## src/rtl/adder_check_sequencer.sv

```systemverilog
// ----------------------------------------------------------------------------
// adder_check_sequencer
//
// Walks every {Cin,B,A} operand vector through the lookahead and ripple adders
// on the board. Each vector is held for SETTLE_TICKS divider ticks, then both
// adder results are compared against a golden A+B+Cin. The block records how
// many vectors failed and which vector failed first.
//
// Optional build macro: HALT_ON_ERR_EN
//   defined   -> the sweep stops at the first failing vector (vec frozen there)
//   undefined -> the full sweep always runs to the last vector
// ----------------------------------------------------------------------------
module adder_check_sequencer #(
    parameter int SETTLE_TICKS = 2,
    parameter int W            = 4
) (
    input  logic             clock50,
    input  logic             reset,
    input  logic             tick,
    input  logic             start,
    input  logic [W-1:0]     sum_l,
    input  logic             cout_l,
    input  logic [W-1:0]     sum_r,
    input  logic             cout_r,
    output logic [W-1:0]     A,
    output logic [W-1:0]     B,
    output logic             Cin,
    output logic             busy,
    output logic             done,
    output logic             pass,
    output logic [2*W+1:0]   err_count,
    output logic [2*W:0]     first_err,
    output logic             err_valid
);

    localparam int VW = 2*W + 1;   // vector index width {Cin,B,A}
    localparam int EW = 2*W + 2;   // error counter width, holds a full-sweep count
    localparam int CW = 4;         // settle counter width, SETTLE_TICKS is 1..15

    localparam logic [CW-1:0] SETTLE_LAST = CW'(SETTLE_TICKS - 1);
    localparam logic [CW-1:0] CNT_ONE     = {{(CW-1){1'b0}}, 1'b1};
    localparam logic [VW-1:0] VEC_LAST    = {VW{1'b1}};
    localparam logic [VW-1:0] VEC_ONE     = {{(VW-1){1'b0}}, 1'b1};
    localparam logic [EW-1:0] ERR_ONE     = {{(EW-1){1'b0}}, 1'b1};

    typedef enum logic [1:0] {
        IDLE   = 2'd0,
        SETTLE = 2'd1,
        CHECK  = 2'd2,
        DONE   = 2'd3
    } state_t;

    // Reference result for the vector currently on the adder inputs.
    function automatic logic [W:0] golden_sum(input logic [VW-1:0] v);
        golden_sum = {1'b0, v[W-1:0]} + {1'b0, v[2*W-1:W]} + {{W{1'b0}}, v[2*W]};
    endfunction

    // One adder disagrees with the reference (carry and sum as one word).
    function automatic logic adder_mismatch(input logic [W:0] golden,
                                            input logic [W:0] result);
        adder_mismatch = (result != golden);
    endfunction

    state_t         state_r,     state_s;
    logic [VW-1:0]  vec_r,       vec_s;
    logic [CW-1:0]  cnt_r,       cnt_s;
    logic [EW-1:0]  err_count_r, err_count_s;
    logic [VW-1:0]  first_err_r, first_err_s;
    logic           err_valid_r, err_valid_s;
    logic           busy_r,      busy_s;
    logic           done_r,      done_s;
    logic           pass_r,      pass_s;
    logic [W:0]     golden_s;
    logic           fail_s;
    logic           finish_s;

    assign golden_s = golden_sum(vec_r);
    assign fail_s   = adder_mismatch(golden_s, {cout_l, sum_l})
                    | adder_mismatch(golden_s, {cout_r, sum_r});

    // The vector register feeds the adders with the old counter bit mapping.
    assign A         = vec_r[W-1:0];
    assign B         = vec_r[2*W-1:W];
    assign Cin       = vec_r[2*W];
    assign busy      = busy_r;
    assign done      = done_r;
    assign pass      = pass_r;
    assign err_count = err_count_r;
    assign first_err = first_err_r;
    assign err_valid = err_valid_r;

    // State and datapath registers; reset aborts any sweep and clears results.
    always_ff @(posedge clock50 or negedge reset) begin
        if (!reset) begin
            state_r     <= IDLE;
            vec_r       <= {VW{1'b0}};
            cnt_r       <= {CW{1'b0}};
            err_count_r <= {EW{1'b0}};
            first_err_r <= {VW{1'b0}};
            err_valid_r <= 1'b0;
            busy_r      <= 1'b0;
            done_r      <= 1'b0;
            pass_r      <= 1'b0;
        end else begin
            state_r     <= state_s;
            vec_r       <= vec_s;
            cnt_r       <= cnt_s;
            err_count_r <= err_count_s;
            first_err_r <= first_err_s;
            err_valid_r <= err_valid_s;
            busy_r      <= busy_s;
            done_r      <= done_s;
            pass_r      <= pass_s;
        end
    end

    // Next-state and next-register values; start is ungated, everything else waits for tick.
    always_comb begin
        state_s     = state_r;
        vec_s       = vec_r;
        cnt_s       = cnt_r;
        err_count_s = err_count_r;
        first_err_s = first_err_r;
        err_valid_s = err_valid_r;
        busy_s      = busy_r;
        done_s      = done_r;
        pass_s      = pass_r;
        finish_s    = 1'b0;

        case (state_r)
            IDLE, DONE: begin
                if (start) begin
                    state_s     = SETTLE;
                    vec_s       = {VW{1'b0}};
                    cnt_s       = {CW{1'b0}};
                    err_count_s = {EW{1'b0}};
                    first_err_s = {VW{1'b0}};
                    err_valid_s = 1'b0;
                    busy_s      = 1'b1;
                    done_s      = 1'b0;
                    pass_s      = 1'b0;
                end else begin
                    state_s = state_r;
                end
            end

            SETTLE: begin
                if (tick) begin
                    cnt_s = cnt_r + CNT_ONE;
                    if (cnt_r == SETTLE_LAST) begin
                        state_s = CHECK;
                    end else begin
                        state_s = SETTLE;
                    end
                end else begin
                    state_s = SETTLE;
                end
            end

            CHECK: begin
                if (tick) begin
                    if (fail_s) begin
                        err_count_s = err_count_r + ERR_ONE;
                        if (!err_valid_r) begin
                            first_err_s = vec_r;
                            err_valid_s = 1'b1;
                        end else begin
                            first_err_s = first_err_r;
                        end
                    end else begin
                        err_count_s = err_count_r;
                    end
`ifdef HALT_ON_ERR_EN
                    finish_s = fail_s || (vec_r == VEC_LAST);
`else
                    finish_s = (vec_r == VEC_LAST);
`endif
                    // The last vector's result is already folded into err_count_s here.
                    if (finish_s) begin
                        state_s = DONE;
                        busy_s  = 1'b0;
                        done_s  = 1'b1;
                        pass_s  = (err_count_s == {EW{1'b0}});
                    end else begin
                        state_s = SETTLE;
                        vec_s   = vec_r + VEC_ONE;
                        cnt_s   = {CW{1'b0}};
                    end
                end else begin
                    state_s = CHECK;
                end
            end

            default: begin
                state_s = IDLE;
                busy_s  = 1'b0;
                done_s  = 1'b0;
                pass_s  = 1'b0;
            end
        endcase
    end

endmodule
```

## config.mk

```make
export PLATFORM = ihp-sg13g2
export DESIGN_NAME = adder_check_sequencer
export DESIGN_NICKNAME = d
export VERILOG_FILES = /design/src/rtl/adder_check_sequencer.sv
export SDC_FILE = /design/constraint.sdc
export NUM_CORES = 1
export LEC_CHECK = 0
export BUFFER_PORTS_ARGS = -buffer_cell sg13g2_buf_2
export CORE_ASPECT_RATIO = 1.25
export CORE_MARGIN = 22
export CORE_UTILIZATION = 35
export CTS_BUF_LIST = sg13g2_buf_8
export CTS_CLUSTER_SIZE = 6
export DETAILED_ROUTE_END_ITERATION = 8
export PLACE_DENSITY = 0.64
export RECOVER_POWER = 100
export SLEW_MARGIN = 15
export SYNTH_ARGS = -nofsm -noshare
export SYNTH_HDL_FRONTEND = slang
export SYNTH_SLANG_ARGS = --single-unit
```

## constraint.sdc

```tcl
create_clock -name clock50 -period 5.6 [get_ports clock50]
set_clock_uncertainty 0.2 [all_clocks]
set_input_delay 0.28 -clock clock50 [delete_from_list [all_inputs] [get_ports clock50]]
set_output_delay 0.28 -clock clock50 [all_outputs]
set_load 0.05 [all_outputs]
```

==> reports/results.md, run 1 <==
* status: finished, final reports clean
* total number of tap cells: 0
* Largest delay share family, worst path: simple AND/OR/NAND/NOR gates
* number of synthesis warnings: 1
* element type at the critical path end: flip-flop
* share of post-route cells with drive strength above 1: 0.0798
* switching share of power: 0.233
* hold path start: busy$_DFFE_PN0P_
* via count of the first global-routing pass: 2171
* detailed-route via count: 2135
* Netlist Area Pre-Place: 4410 sq um
* clock sink count: 38
* I/O pin total: 46
* CTS H-tree depth: 3
* cell area power density: 150 nW/um^2
* internal power of the cells: 0.567 mW
* TritonCTS buffer count: 9
* number of buffer and inverter stages on the critical path: 1
* max-capacitance violation count: 0
* Routed Wire Length: 8820 um
* most frequent cell after synthesis: sg13g2_dfrbpq_1
* hold bufs inserted after CTS: 0
* R2R cell count: 9
* clock insertion delay at the later pin of the skew report: 0.18 ns
* total design power: 0.740 mW
* wire length of the first global-routing pass: 14200 um
* setup slack at placement: 3.51 ns
* final estimated routing congestion in global placement: 0.530
* TritonCTS clock tree: built
* number of placement rows: 33
* combinational share of power: 0.156
* clock network fraction of design power: 0.263
* Post-Route Setup TNS: 0 ns
* Net Sw Power: 0.172 mW
* largest buffer count on any clock path: 2
* combined global-route utilization of all metal layers: 0.0516
* synthesis-to-finish area growth: 11.8%
* maximum number of pins on one net before global-route repair: 9
* Hold/Removal Path Class: reg -> reg
* required time of the critical path: 5.46 ns
* path type of the worst setup path: reg -> reg
* Endpoint, Worst Hold: busy$_DFFE_PN0P_
* via density per instance: 6.08
* Pre-antenna DRT Iters: 4
* sequential share of the synthesized area: 0.422
* Hold Crit Depth: 2
* Area contributors post-synth: sg13g2_dfrbpq_1 (42%), sg13g2_mux2_1 (7.0%), sg13g2_and2_1 (5.8%)
* detailed-placement wirelength estimate: 6930 um
* Max rail drop VDD: 0.00119 V
* source of the worst register-to-register timing path: vec_r[0]$_DFFE_PN0P_
* count of inserted antenna diode cells: 0
* number of max-fanout violations in the final report: 0
* Iter 0 DRT Violations: 97
* Pins Over Slew Limit: 0
* Worst Setup Start Kind: flip-flop
* maximum fanout count along the critical path: 8
* root buffer cell: sg13g2_buf_8
* unrepaired setup endpoints after global routing: false
* worst setup margin: 3.42 ns
* core region area: 12500 sq um
* list of cells traversed by the critical path: a21o_2 -> and3_1 -> o21ai_1 -> a221oi_1 -> nand4_1 -> nor2_1 -> or3_1 -> buf_1 -> mux2_1
* R2R Path End: first_err[6]$_DFFE_PN0P_
* cell count after synthesis: 290
* Final setup viols: 0
* final global-route overflow total: 0
* Post CTS Setup Buffer Count: 0
* arrival time worst endpoint: 2.04 ns
* most instantiated flip-flop cell in the synthesis netlist: sg13g2_dfrbpq_1
* maximum operating frequency: 459 MHz
* count of buffers from port buffering: 45
* part of the cycle the worst path needs: 0.389
* number of nets produced by synthesis: 304
* top cell type's share of synthesized area: 0.422
* final layout net count: 365
* final critical path time including I/O delays and setup: 2.18 ns
* DRC violations left: 0
* Starting Density: 0.352
* most area-hungry cell type in the Yosys netlist: sg13g2_dfrbpq_1
* part of the power in registers: 0.580
* synthesized area per cell: 15.2 sq um
* worst-margin pin slew: 0.355 ns
* number of antenna violations at the first check in global routing: 0
* Seq cells post-synth: 38
* chip width: 144 um
* commonest cells in the netlist: sg13g2_dfrbpq_1 (38), sg13g2_nor2_1 (30), sg13g2_and2_1 (28)
* tightest slew margin relative to the limit: 0.858
* Worst-path clk slew: 0.03 ns
* Leak: 488 nW
* Final Hold Viols: 0
* r2r setup slk: 3.42 ns
* delay contributed by the slowest stage of the critical path: 0.26 ns
* die area: 24500 sq um
* final antenna-violating net count: 0
* distinct cell type count of the synthesized netlist: 34
* number of fillers in the final layout: 835
* total of cells resized after clock tree synthesis: 0
* slowest library cell on the worst path: sg13g2_dfrbpq_1
* Routed wire per std cell: 25.1 um
* die height: 170 um
## cell usage in the layout, fill, tap and decap left out, types with 5 or more instances in the layout
cell type	Yosys	final
sg13g2_a21o_1	5	5
sg13g2_a21oi_1	12	12
sg13g2_and2_1	28	28
sg13g2_buf_1	6	51
sg13g2_buf_2	1	12
sg13g2_buf_8	4	9
sg13g2_dfrbpq_1	38	38
sg13g2_inv_1	12	14
sg13g2_mux2_1	17	17
sg13g2_nand2_1	27	27
sg13g2_nand3_1	20	20
sg13g2_nor2_1	30	31
sg13g2_nor3_1	6	6
sg13g2_o21ai_1	26	26
sg13g2_or2_1	5	5
sg13g2_or4_1	7	7
sg13g2_xnor2_1	7	7
## per-stage QoR
step / instances / area [sq um] / hold WS [ns] / utilization
2_1_floorplan: 290 / 4410 / 0.0844 / -
5_1_grt: 351 / 4930 / 0.122 / 0.394
3_3_place_gp: 340 / 4770 / 0.0845 / 0.381
4_1_cts: 351 / 5000 / 0.0977 / 0.399
3_5_place_dp: 340 / 4770 / 0.0902 / 0.381
6_report: 351 / 4930 / 0.0909 / 0.394
## metal layers
metal   routed length (um)  global-route usage  up-vias
Metal1                   -                   -     1144
Metal2                4740               0.134      972
Metal3                3980              0.0795       19
Metal4                 100                   0        0
Metal5                   0                   0        -
## worst min-delay path, delay by kind of cell (launching register included)
kind | cells | cell delay, ns
DFF | 1 | 0.17
AOI/OAI and AO/OA | 1 | 0.05
buffers and inverters | 1 | 0.03
## kinds of logic (layout without fill, tap and decap cells)
group	Yosys count	after routing	synth area share
AO/OA/AOI/OAI	49	49	0.109
XOR/XNOR	11	11	0.0362
buffers and inverters	25	86	0.0547
flip-flops	38	38	0.422
multiplexers	18	18	0.0745
AND/OR/NAND/NOR	149	149	0.304
## worst max-delay path by stage
| stage | from | endpoint | slack [ns] | cells after the start |
|---|---|---|---|---|
| after global placement | vec_r[4]$_DFFE_PN0P_ | first_err[7]$_DFFE_PN0P_ | 3.57 | 9 |
| after detailed placement | vec_r[4]$_DFFE_PN0P_ | first_err[7]$_DFFE_PN0P_ | 3.51 | 9 |
| after floorplan | vec_r[0]$_DFFE_PN0P_ | first_err[0]$_DFFE_PN0P_ | 3.63 | 9 |
| after CTS | vec_r[4]$_DFFE_PN0P_ | first_err[7]$_DFFE_PN0P_ | 3.50 | 9 |
| final | vec_r[0]$_DFFE_PN0P_ | first_err[6]$_DFFE_PN0P_ | 3.42 | 9 |
| after global routing | vec_r[0]$_DFFE_PN0P_ | first_err[7]$_DFFE_PN0P_ | 3.28 | 9 |
## registers in the layout, indices dropped and copies added (netlist names)
signal	count
err_count	10
first_err	9
vec_r	9
cnt_r	4
state_r	2
busy	1
done	1
err_valid	1
pass	1
## area by class of cell
| type | instances | area, sq um | area share |
|---|---|---|---|
| clock buffers | 9 | 212 | 0.0430 |
| clock inverters | 2 | 10.9 | 0.00221 |
| inverters | 12 | 65.3 | 0.0132 |
| multi-input cells | 227 | 2300 | 0.467 |
| flip-flops and latches | 38 | 1860 | 0.377 |
| repair buffers | 63 | 479 | 0.0971 |
## power by group through the flow
stage / logic (mW) / registers (mW) / clock network, mW
global route: 0.128 / 0.434 / 0.207
detailed placement: 0.120 / 0.433 / 0
finish: 0.116 / 0.429 / 0.195
global placement: 0.119 / 0.432 / 0
floorplan: 0.0657 / 0.449 / 0
CTS: 0.121 / 0.430 / 0.196
Power figures use the tool's default switching activity.
==> run 2, diff against run 1 <==
--- a/config.mk
+++ b/config.mk
@@ -5,6 +5,7 @@
 export SDC_FILE = /design/constraint.sdc
 export NUM_CORES = 1
 export LEC_CHECK = 0
+export ABC_AREA = 1
 export BUFFER_PORTS_ARGS = -buffer_cell sg13g2_buf_2
 export CORE_ASPECT_RATIO = 1.25
 export CORE_MARGIN = 22
@@ -12,7 +13,7 @@
 export CTS_BUF_LIST = sg13g2_buf_8
 export CTS_CLUSTER_SIZE = 6
 export DETAILED_ROUTE_END_ITERATION = 8
-export PLACE_DENSITY = 0.64
+export PLACE_DENSITY = 0.67
 export RECOVER_POWER = 100
 export SLEW_MARGIN = 15
 export SYNTH_ARGS = -nofsm -noshare
==> constraint.sdc (replaced) <==
create_clock -name clock50 -period 1.8 [get_ports clock50]
set_clock_uncertainty 0.2 [all_clocks]
set_input_delay 0.09 -clock clock50 [delete_from_list [all_inputs] [get_ports clock50]]
set_output_delay 0.09 -clock clock50 [all_outputs]
set_load 0.05 [all_outputs]
==> run 2 against run 1 <==
  * The run now ends with setup timing unresolved
  * Utilization is 9.3 points higher
  * Routed wire length is 1.4% lower
  * Fmax is 3.3% higher
  * Worst hold slack worse by 0.040 ns
  * Synthesized cell count is 0.34% lower
  * Combinational power grew to 6.6 times the previous value
  * Non-clock buffer count is 61 higher
  * Cell count is 22% higher
  * Register-to-register slack worse by 3.7 ns
  * Global-route usage is 0.33 points higher
==> reports/results.md, run 2 <==
* clock sink count: 38, unchanged
* required time of the critical path: 1.65 ns, was 5.46 ns
* unrepaired setup endpoints after global routing: true, was false
* DRC violations left: 0, unchanged
* number of flip-flops in the largest register: 10, unchanged
* Final setup viols: 8, was 0
* chip width: 138 um, was 144 um
* Routed wire per std cell: 20.3 um, was 25.1 um
* status: finished, violations left, was finished, final reports clean
* CTS H-tree depth: 3, unchanged
* post-placement cell area: 4800 sq um, was 4770 sq um
* count of inserted antenna diode cells: 0, unchanged
* setup slack at placement: -0.361 ns, was 3.51 ns
* Post-Route Setup TNS: -1.51 ns, was 0 ns
* final global-route overflow total: 0, unchanged
* detailed-route via count: 2250, was 2135
* worst setup margin: -0.311 ns, was 3.42 ns
* most area-hungry cell type in the Yosys netlist: sg13g2_dfrbpq_1, unchanged
* via density per instance: 5.26, was 6.08
* part of the cycle the worst path needs: 1.17, was 0.389
* Worst-path clk slew: 0.03 ns, about the same
* sequential share of the synthesized area: 0.480, was 0.422
* number of synthesis warnings: 1, unchanged
* total design power: 2.73 mW, was 0.740 mW
* clock insertion delay at the later pin of the skew report: 0.17 ns, was 0.18 ns
* Hold Slack: 0.0513 ns, was 0.0909 ns
* Starting Density: 0.365, was 0.352
* die height: 162 um, was 170 um
* final layout net count: 437, was 365
* number of max-fanout violations in the final report: 0, unchanged
* largest buffer count on any clock path: 2, unchanged
* path type of the worst setup path: reg -> reg, unchanged
* Leak: 354 nW, was 488 nW
* length of routed wiring on Metal2: 4750 um, was 4740 um
* Hold Crit Depth: 4, was 2
* Pins Over Slew Limit: 0, unchanged
* max-capacitance violation count: 0, unchanged
* cell area power density: 528 nW/um^2, was 150 nW/um^2
* element type at the critical path end: flip-flop, unchanged
* number of placement rows: 30, was 33
* final antenna-violating net count: 0, unchanged
* number of fillers in the final layout: 695, was 835
* Seq cells post-synth: 38, unchanged
* I/O pin total: 46, unchanged
* root buffer cell: sg13g2_buf_8, unchanged
* wire length of the first global-routing pass: 13600 um, was 14200 um
* maximum operating frequency: 474 MHz, was 459 MHz
* top cell type's share of synthesized area: 0.480, was 0.422
* share of post-route cells with drive strength above 1: 0.152, was 0.0798
* via count of the first global-routing pass: 2214, was 2171
* Hold/Removal Path Class: in -> reg, was reg -> reg
* Metal4 wire length: 154 um, was 100 um
* synthesized area per cell: 13.4 sq um, was 15.2 sq um
* number of nets produced by synthesis: 303, was 304
* most common cell after layout, fill and taps aside: sg13g2_buf_1, unchanged
* cell count after synthesis: 289, was 290
* final critical path time including I/O delays and setup: 2.11 ns, was 2.18 ns
* violated checks: setup timing
* Netlist Area Pre-Place: 3880 sq um, was 4410 sq um
* count of buffers from port buffering: 45, unchanged
* commonest cells in the netlist: sg13g2_nand2_1 (67), sg13g2_inv_1 (51), sg13g2_dfrbpq_1 (38), was sg13g2_dfrbpq_1 (38), sg13g2_nor2_1 (30), sg13g2_and2_1 (28)
* synthesis-to-finish area growth: 33.4%, was 11.8%
* arrival time worst endpoint: 1.97 ns, was 2.04 ns
* Pre-antenna DRT Iters: 4, unchanged
* total number of tap cells: 0, unchanged
* die area: 22300 sq um, was 24500 sq um
* R2R cell count: 18, was 9
* final estimated routing congestion in global placement: 0.533, was 0.530
* detailed-placement wirelength estimate: 6970 um, was 6930 um
* Max rail drop VDD: 0.00664 V, was 0.00119 V
* Iter 0 DRT Violations: 96, was 97
* TritonCTS buffer count: 9, unchanged
* most frequent cell after synthesis: sg13g2_nand2_1, was sg13g2_dfrbpq_1
* Routed Wire Length: 8700 um, was 8820 um
* maximum number of pins on one net before global-route repair: 9, unchanged
* combined global-route utilization of all metal layers: 0.0549, was 0.0516
* distinct cell type count of the synthesized netlist: 24, was 34
* Area contributors post-synth: sg13g2_dfrbpq_1 (48%), sg13g2_nand2_1 (13%), sg13g2_inv_1 (7.2%), was sg13g2_dfrbpq_1 (42%), sg13g2_mux2_1 (7.0%), sg13g2_and2_1 (5.8%)
* Routed Metal3 length: 3790 um, was 3980 um
* Worst Setup Start Kind: flip-flop, unchanged
* Final Cell Area: 5170 sq um, was 4930 sq um
* tightest slew margin relative to the limit: 0.904, was 0.858
* top layer in use: Metal4, unchanged
* highest-count cells in the layout ignoring fill and taps: sg13g2_buf_1 (99), sg13g2_nand2_1 (60), sg13g2_inv_1 (58), was sg13g2_buf_1 (51), sg13g2_dfrbpq_1 (38), sg13g2_nor2_1 (31)
* most instantiated flip-flop cell in the synthesis netlist: sg13g2_dfrbpq_1, unchanged
* Final Hold Viols: 0, unchanged
* TritonCTS clock tree: built, unchanged
* worst-margin pin slew: 0.241 ns, was 0.355 ns
* number of antenna violations at the first check in global routing: 0, unchanged
* core region area: 10600 sq um, was 12500 sq um
* maximum fanout count along the critical path: 5, was 8
run 2: changes by cell type in the layout (fill, tap and decap cells not counted), sizes merged, moves of 4 or more:
cell,previous run,this run
a21o,6,2
a21oi,12,16
and2,29,0
buf,72,132
inv,14,59
mux2,18,1
nand2,27,74
or2,7,1
or4,7,0
run 2: timing repair:
item                                   in CTS  in global routing
hold buffers                                1                  0
resized for setup                           9                 11
endpoints found under the hold margin       4                  0
pin swaps                                   7                  6
setup buffers                               7                  3
cloned                                      0                  0
setup endpoints to repair                  17                 24
run 2: layout make-up:
cell class,instances,area (sq um),area share
inverters,52,285,0.0551
clock buffers,9,212,0.0411
flip-flops and latches,38,1870,0.362
multi-input cells,198,1780,0.344
repair buffers,124,987,0.191
clock inverters,7,38.1,0.00737
run 2: final timing paths:
kind,startpoint,to,slack (ns)
setup / recovery,vec_r[4]$_DFFE_PN0P_,pass$_DFFE_PN0P_,-0.31
hold / removal,start,state_r[0]$_DFFE_PN0P_,0.05
setup reg to reg,vec_r[4]$_DFFE_PN0P_,pass$_DFFE_PN0P_,-0.31
hold reg to reg,first_err[3]$_DFFE_PN0P_,first_err[3]$_DFFE_PN0P_,0.09
max in group asynchronous,reset,first_err[3]$_DFFE_PN0P_,0.43
min in group asynchronous,reset,busy$_DFFE_PN0P_,0.45
run 2: per-stage QoR:
stage / utilization / cells
CTS: 0.486 / 425
detailed placement: 0.452 / 401
global route: 0.487 / 428
floorplan: - / 289
finish: 0.487 / 428
global placement: 0.452 / 401
run 2: metal layers:
layer	vias to the layer above	GRT usage
Metal4	0	0
Metal1	1224	-
Metal5	-	0
Metal3	30	0.0845
Metal2	996	0.143
run 2: cells by family (layout without fill, tap and decap cells):
family	after synthesis	in the layout	synth area share
and+or+nand+nor	145	145	0.303
buffers and inverters	53	192	0.0754
AOI/OAI and AO/OA	44	44	0.106
DFF	38	38	0.480
xor gates and xnor gates	8	8	0.0300
muxes	1	1	0.00468
run 2: report_power, final:
group	switching [mW]	internal (mW)
Clock	0.232	0.378
Combinational	0.497	0.270
Sequential	0.0517	1.30
Total	0.781	1.95
run 2: critical path, cell delays in order (launching register included):
cell             delay [ns]
sg13g2_dfrbpq_2        0.20
sg13g2_nor2_1          0.04
sg13g2_o21ai_1         0.11
sg13g2_nand2_2         0.09
sg13g2_nand2_2         0.05
sg13g2_nand2_2         0.06
sg13g2_nand3_1         0.06
sg13g2_nand2_2         0.07
sg13g2_nor2_2          0.06
sg13g2_nor2_2          0.04
sg13g2_nand3_1         0.04
sg13g2_buf_4           0.10
sg13g2_nand4_1         0.15
sg13g2_nor3_2          0.18
sg13g2_nand4_1         0.21
sg13g2_nor2_1          0.11
sg13g2_xnor2_1         0.12
sg13g2_nand2_1         0.07
sg13g2_nand2_1         0.03
==> run 3, diff against run 2 <==
--- a/config.mk
+++ b/config.mk
@@ -5,7 +5,6 @@
 export SDC_FILE = /design/constraint.sdc
 export NUM_CORES = 1
 export LEC_CHECK = 0
-export ABC_AREA = 1
 export BUFFER_PORTS_ARGS = -buffer_cell sg13g2_buf_2
 export CORE_ASPECT_RATIO = 1.25
 export CORE_MARGIN = 22
@@ -13,7 +12,7 @@
 export CTS_BUF_LIST = sg13g2_buf_8
 export CTS_CLUSTER_SIZE = 6
 export DETAILED_ROUTE_END_ITERATION = 8
-export PLACE_DENSITY = 0.67
+export PLACE_DENSITY = 0.66
 export RECOVER_POWER = 100
 export SLEW_MARGIN = 15
 export SYNTH_ARGS = -nofsm -noshare
==> run 3 against run 2 <==
  * Cell area increased by 2.1%
  * First-iteration DRC count decreased by 35%
  * Worst setup slack improved by 0.35 ns
  * The flow now finishes without violations
  * Register-to-register slack improved by 0.35 ns
  * Routed wire length unchanged
  * Largest cell class is now multi-input gates
  * Clock-buffer cell count unchanged
  * Utilization decreased by 6.5 points
==> reports/results.md, run 3 (synthesis results as in run 1) <==
* die area: 24500 sq um, was 22300 sq um
* Starting Density: 0.352, was 0.365
* final global-route overflow total: 0, unchanged
* combined global-route utilization of all metal layers: 0.0508, was 0.0549
* Worst Setup Start Kind: flip-flop, unchanged
* required time of the critical path: 1.65 ns, about the same
* count of inserted antenna diode cells: 0, unchanged
* number of max-fanout violations in the final report: 0, unchanged
* Pre-antenna DRT Iters: 4, unchanged
* max-capacitance violation count: 0, unchanged
* length of routed wiring on Metal2: 4620 um, was 4750 um
* most common cell after layout, fill and taps aside: sg13g2_buf_1, unchanged
* hold path start: busy$_DFFE_PN0P_, was start
* share of post-route cells with drive strength above 1: 0.128, was 0.152
* r2r setup slk: 0.04 ns, was -0.31 ns
* CTS H-tree depth: 3, unchanged
* tightest slew margin relative to the limit: 0.889, was 0.904
* root buffer cell: sg13g2_buf_8, unchanged
* element type at the critical path end: flip-flop, unchanged
* arrival time worst endpoint: 1.61 ns, was 1.97 ns
* core region area: 12500 sq um, was 10600 sq um
* total number of tap cells: 0, unchanged
* number of placement rows: 33, was 30
* final estimated routing congestion in global placement: 0.525, was 0.533
* Leak: 470 nW, was 354 nW
* final antenna-violating net count: 0, unchanged
* start point of the critical path: vec_r[0]$_DFFE_PN0P_, was vec_r[4]$_DFFE_PN0P_
* count of buffers from port buffering: 45, unchanged
* Worst-path clk slew: 0.03 ns, about the same
* Post-Route Setup TNS: 0 ns, was -1.51 ns
* Final Cell Area: 5280 sq um, was 5170 sq um
* worst-margin pin slew: 0.279 ns, was 0.241 ns
* final critical path time including I/O delays and setup: 1.76 ns, was 2.11 ns
* die height: 170 um, was 162 um
* post-placement cell area: 4930 sq um, was 4800 sq um
* via density per instance: 5.87, was 5.26
* detailed-placement wirelength estimate: 6900 um, was 6970 um
* clock sink count: 38, unchanged
* I/O pin total: 46, unchanged
* top layer in use: Metal4, unchanged
* part of the cycle the worst path needs: 0.977, was 1.17
* status: finished, final reports clean, was finished, violations left
* R2R Path End: first_err[1]$_DFFE_PN0P_, was pass$_DFFE_PN0P_
* number of flip-flops in the largest register: 10, unchanged
* Routed Wire Length: 8700 um, unchanged
* Final setup viols: 0, was 8
* synthesis-to-finish area growth: 19.7%, was 33.4%
* final cell utilization of the core: 0.422, was 0.487
* cell area power density: 443 nW/um^2, was 528 nW/um^2
* Routed wire per std cell: 22.8 um, was 20.3 um
* chip width: 144 um, was 138 um
* maximum operating frequency: 568 MHz, was 474 MHz
* via count of the first global-routing pass: 2247, was 2214
* setup slack at placement: -0.0150 ns, was -0.361 ns
* Final Hold Viols: 0, unchanged
* highest-count cells in the layout ignoring fill and taps: sg13g2_buf_1 (61), sg13g2_dfrbpq_1 (31), sg13g2_nor2_1 (30), was sg13g2_buf_1 (99), sg13g2_nand2_1 (60), sg13g2_inv_1 (58)
* Routed Metal3 length: 3920 um, was 3790 um
* path type of the worst setup path: reg -> reg, unchanged
* TritonCTS buffer count: 9, unchanged
* final layout net count: 391, was 437
* wire length of the first global-routing pass: 14000 um, was 13600 um
* detailed-route via count: 2242, was 2250
* DRC violations left: 0, unchanged
* Metal4 wire length: 158 um, was 154 um
* unrepaired setup endpoints after global routing: true, unchanged
* number of antenna violations at the first check in global routing: 0, unchanged
* Hold Crit Depth: 2, was 4
* R2R cell count: 10, was 18
* clock insertion delay at the later pin of the skew report: 0.17 ns, about the same
* maximum number of pins on one net before global-route repair: 9, unchanged
* source of the worst register-to-register timing path: vec_r[0]$_DFFE_PN0P_, was vec_r[4]$_DFFE_PN0P_
* Endpoint, Worst Hold: busy$_DFFE_PN0P_, was state_r[0]$_DFFE_PN0P_
* Iter 0 DRT Violations: 62, was 96
* Max rail drop VDD: 0.00336 V, was 0.00664 V
* TritonCTS clock tree: built, unchanged
* largest buffer count on any clock path: 2, unchanged
* Hold/Removal Path Class: reg -> reg, was in -> reg
* worst setup margin: 0.0409 ns, was -0.311 ns
* maximum fanout count along the critical path: 5, unchanged
* Pins Over Slew Limit: 0, unchanged
==> run 3: final cells by class <==
type	instances	area, sq um
clock buffers	9	212
clock inverters	7	38.1
repair buffers	89	784
inverters	12	65.3
fillers	818	7230
multi-input cells	227	2310
flip-flops and latches	38	1870
==> run 3: worst max-delay path by stage <==
stage	slack (ns)	to
floorplan	-0.02	first_err[0]$_DFFE_PN0P_
global placement	0.07	first_err[1]$_DFFE_PN0P_
detailed placement	-0.01	first_err[7]$_DFFE_PN0P_
CTS	0.01	first_err[7]$_DFFE_PN0P_
global route	-0.04	first_err[1]$_DFFE_PN0P_
finish	0.04	first_err[1]$_DFFE_PN0P_
==> run 3: per-layer routing <==
metal / track usage / vias up
Metal5: 0 / -
Metal4: 0.00347 / 0
Metal3: 0.0805 / 34
Metal2: 0.126 / 1000
Metal1: - / 1208
==> run 3: per-stage QoR <==
stage | hold slack [ns] | power, mW | cells
finish | 0.0959 | 2.34 | 382
global route | 0.119 | 2.43 | 382
CTS | 0.102 | 2.35 | 376
detailed placement | 0.0943 | 1.73 | 355
global placement | 0.0871 | 1.73 | 355
floorplan | -0.0130 | 1.60 | 290
==> run 3: where the power goes <==
group          internal, mW  switching, mW  total [mW]
registers              1.27         0.0638        1.33
clock network         0.378          0.229       0.608
logic                 0.160          0.241       0.401
==> run 3: what timing repair did <==
| action | CTS | global route |
|---|---|---|
| cloned | 0 | 0 |
| endpoints found under the setup margin | 8 | 15 |
| setup buffers | 1 | 6 |
| hold buffers | 4 | 0 |
| resized for setup | 0 | 6 |
| pin swaps | 1 | 8 |
| hold endpoints to repair | 7 | 0 |
==> run 3: worst max-delay path: stages (launching register included) <==
cell and delay [ns]:
sg13g2_dfrbpq_2 0.20, sg13g2_a21o_2 0.12, sg13g2_and3_2 0.16, sg13g2_o21ai_1 0.09, sg13g2_a221oi_1 0.16, sg13g2_nand4_1 0.11
sg13g2_buf_2 0.11, sg13g2_nor2_2 0.08, sg13g2_or3_1 0.14, sg13g2_buf_2 0.11, sg13g2_mux2_1 0.17
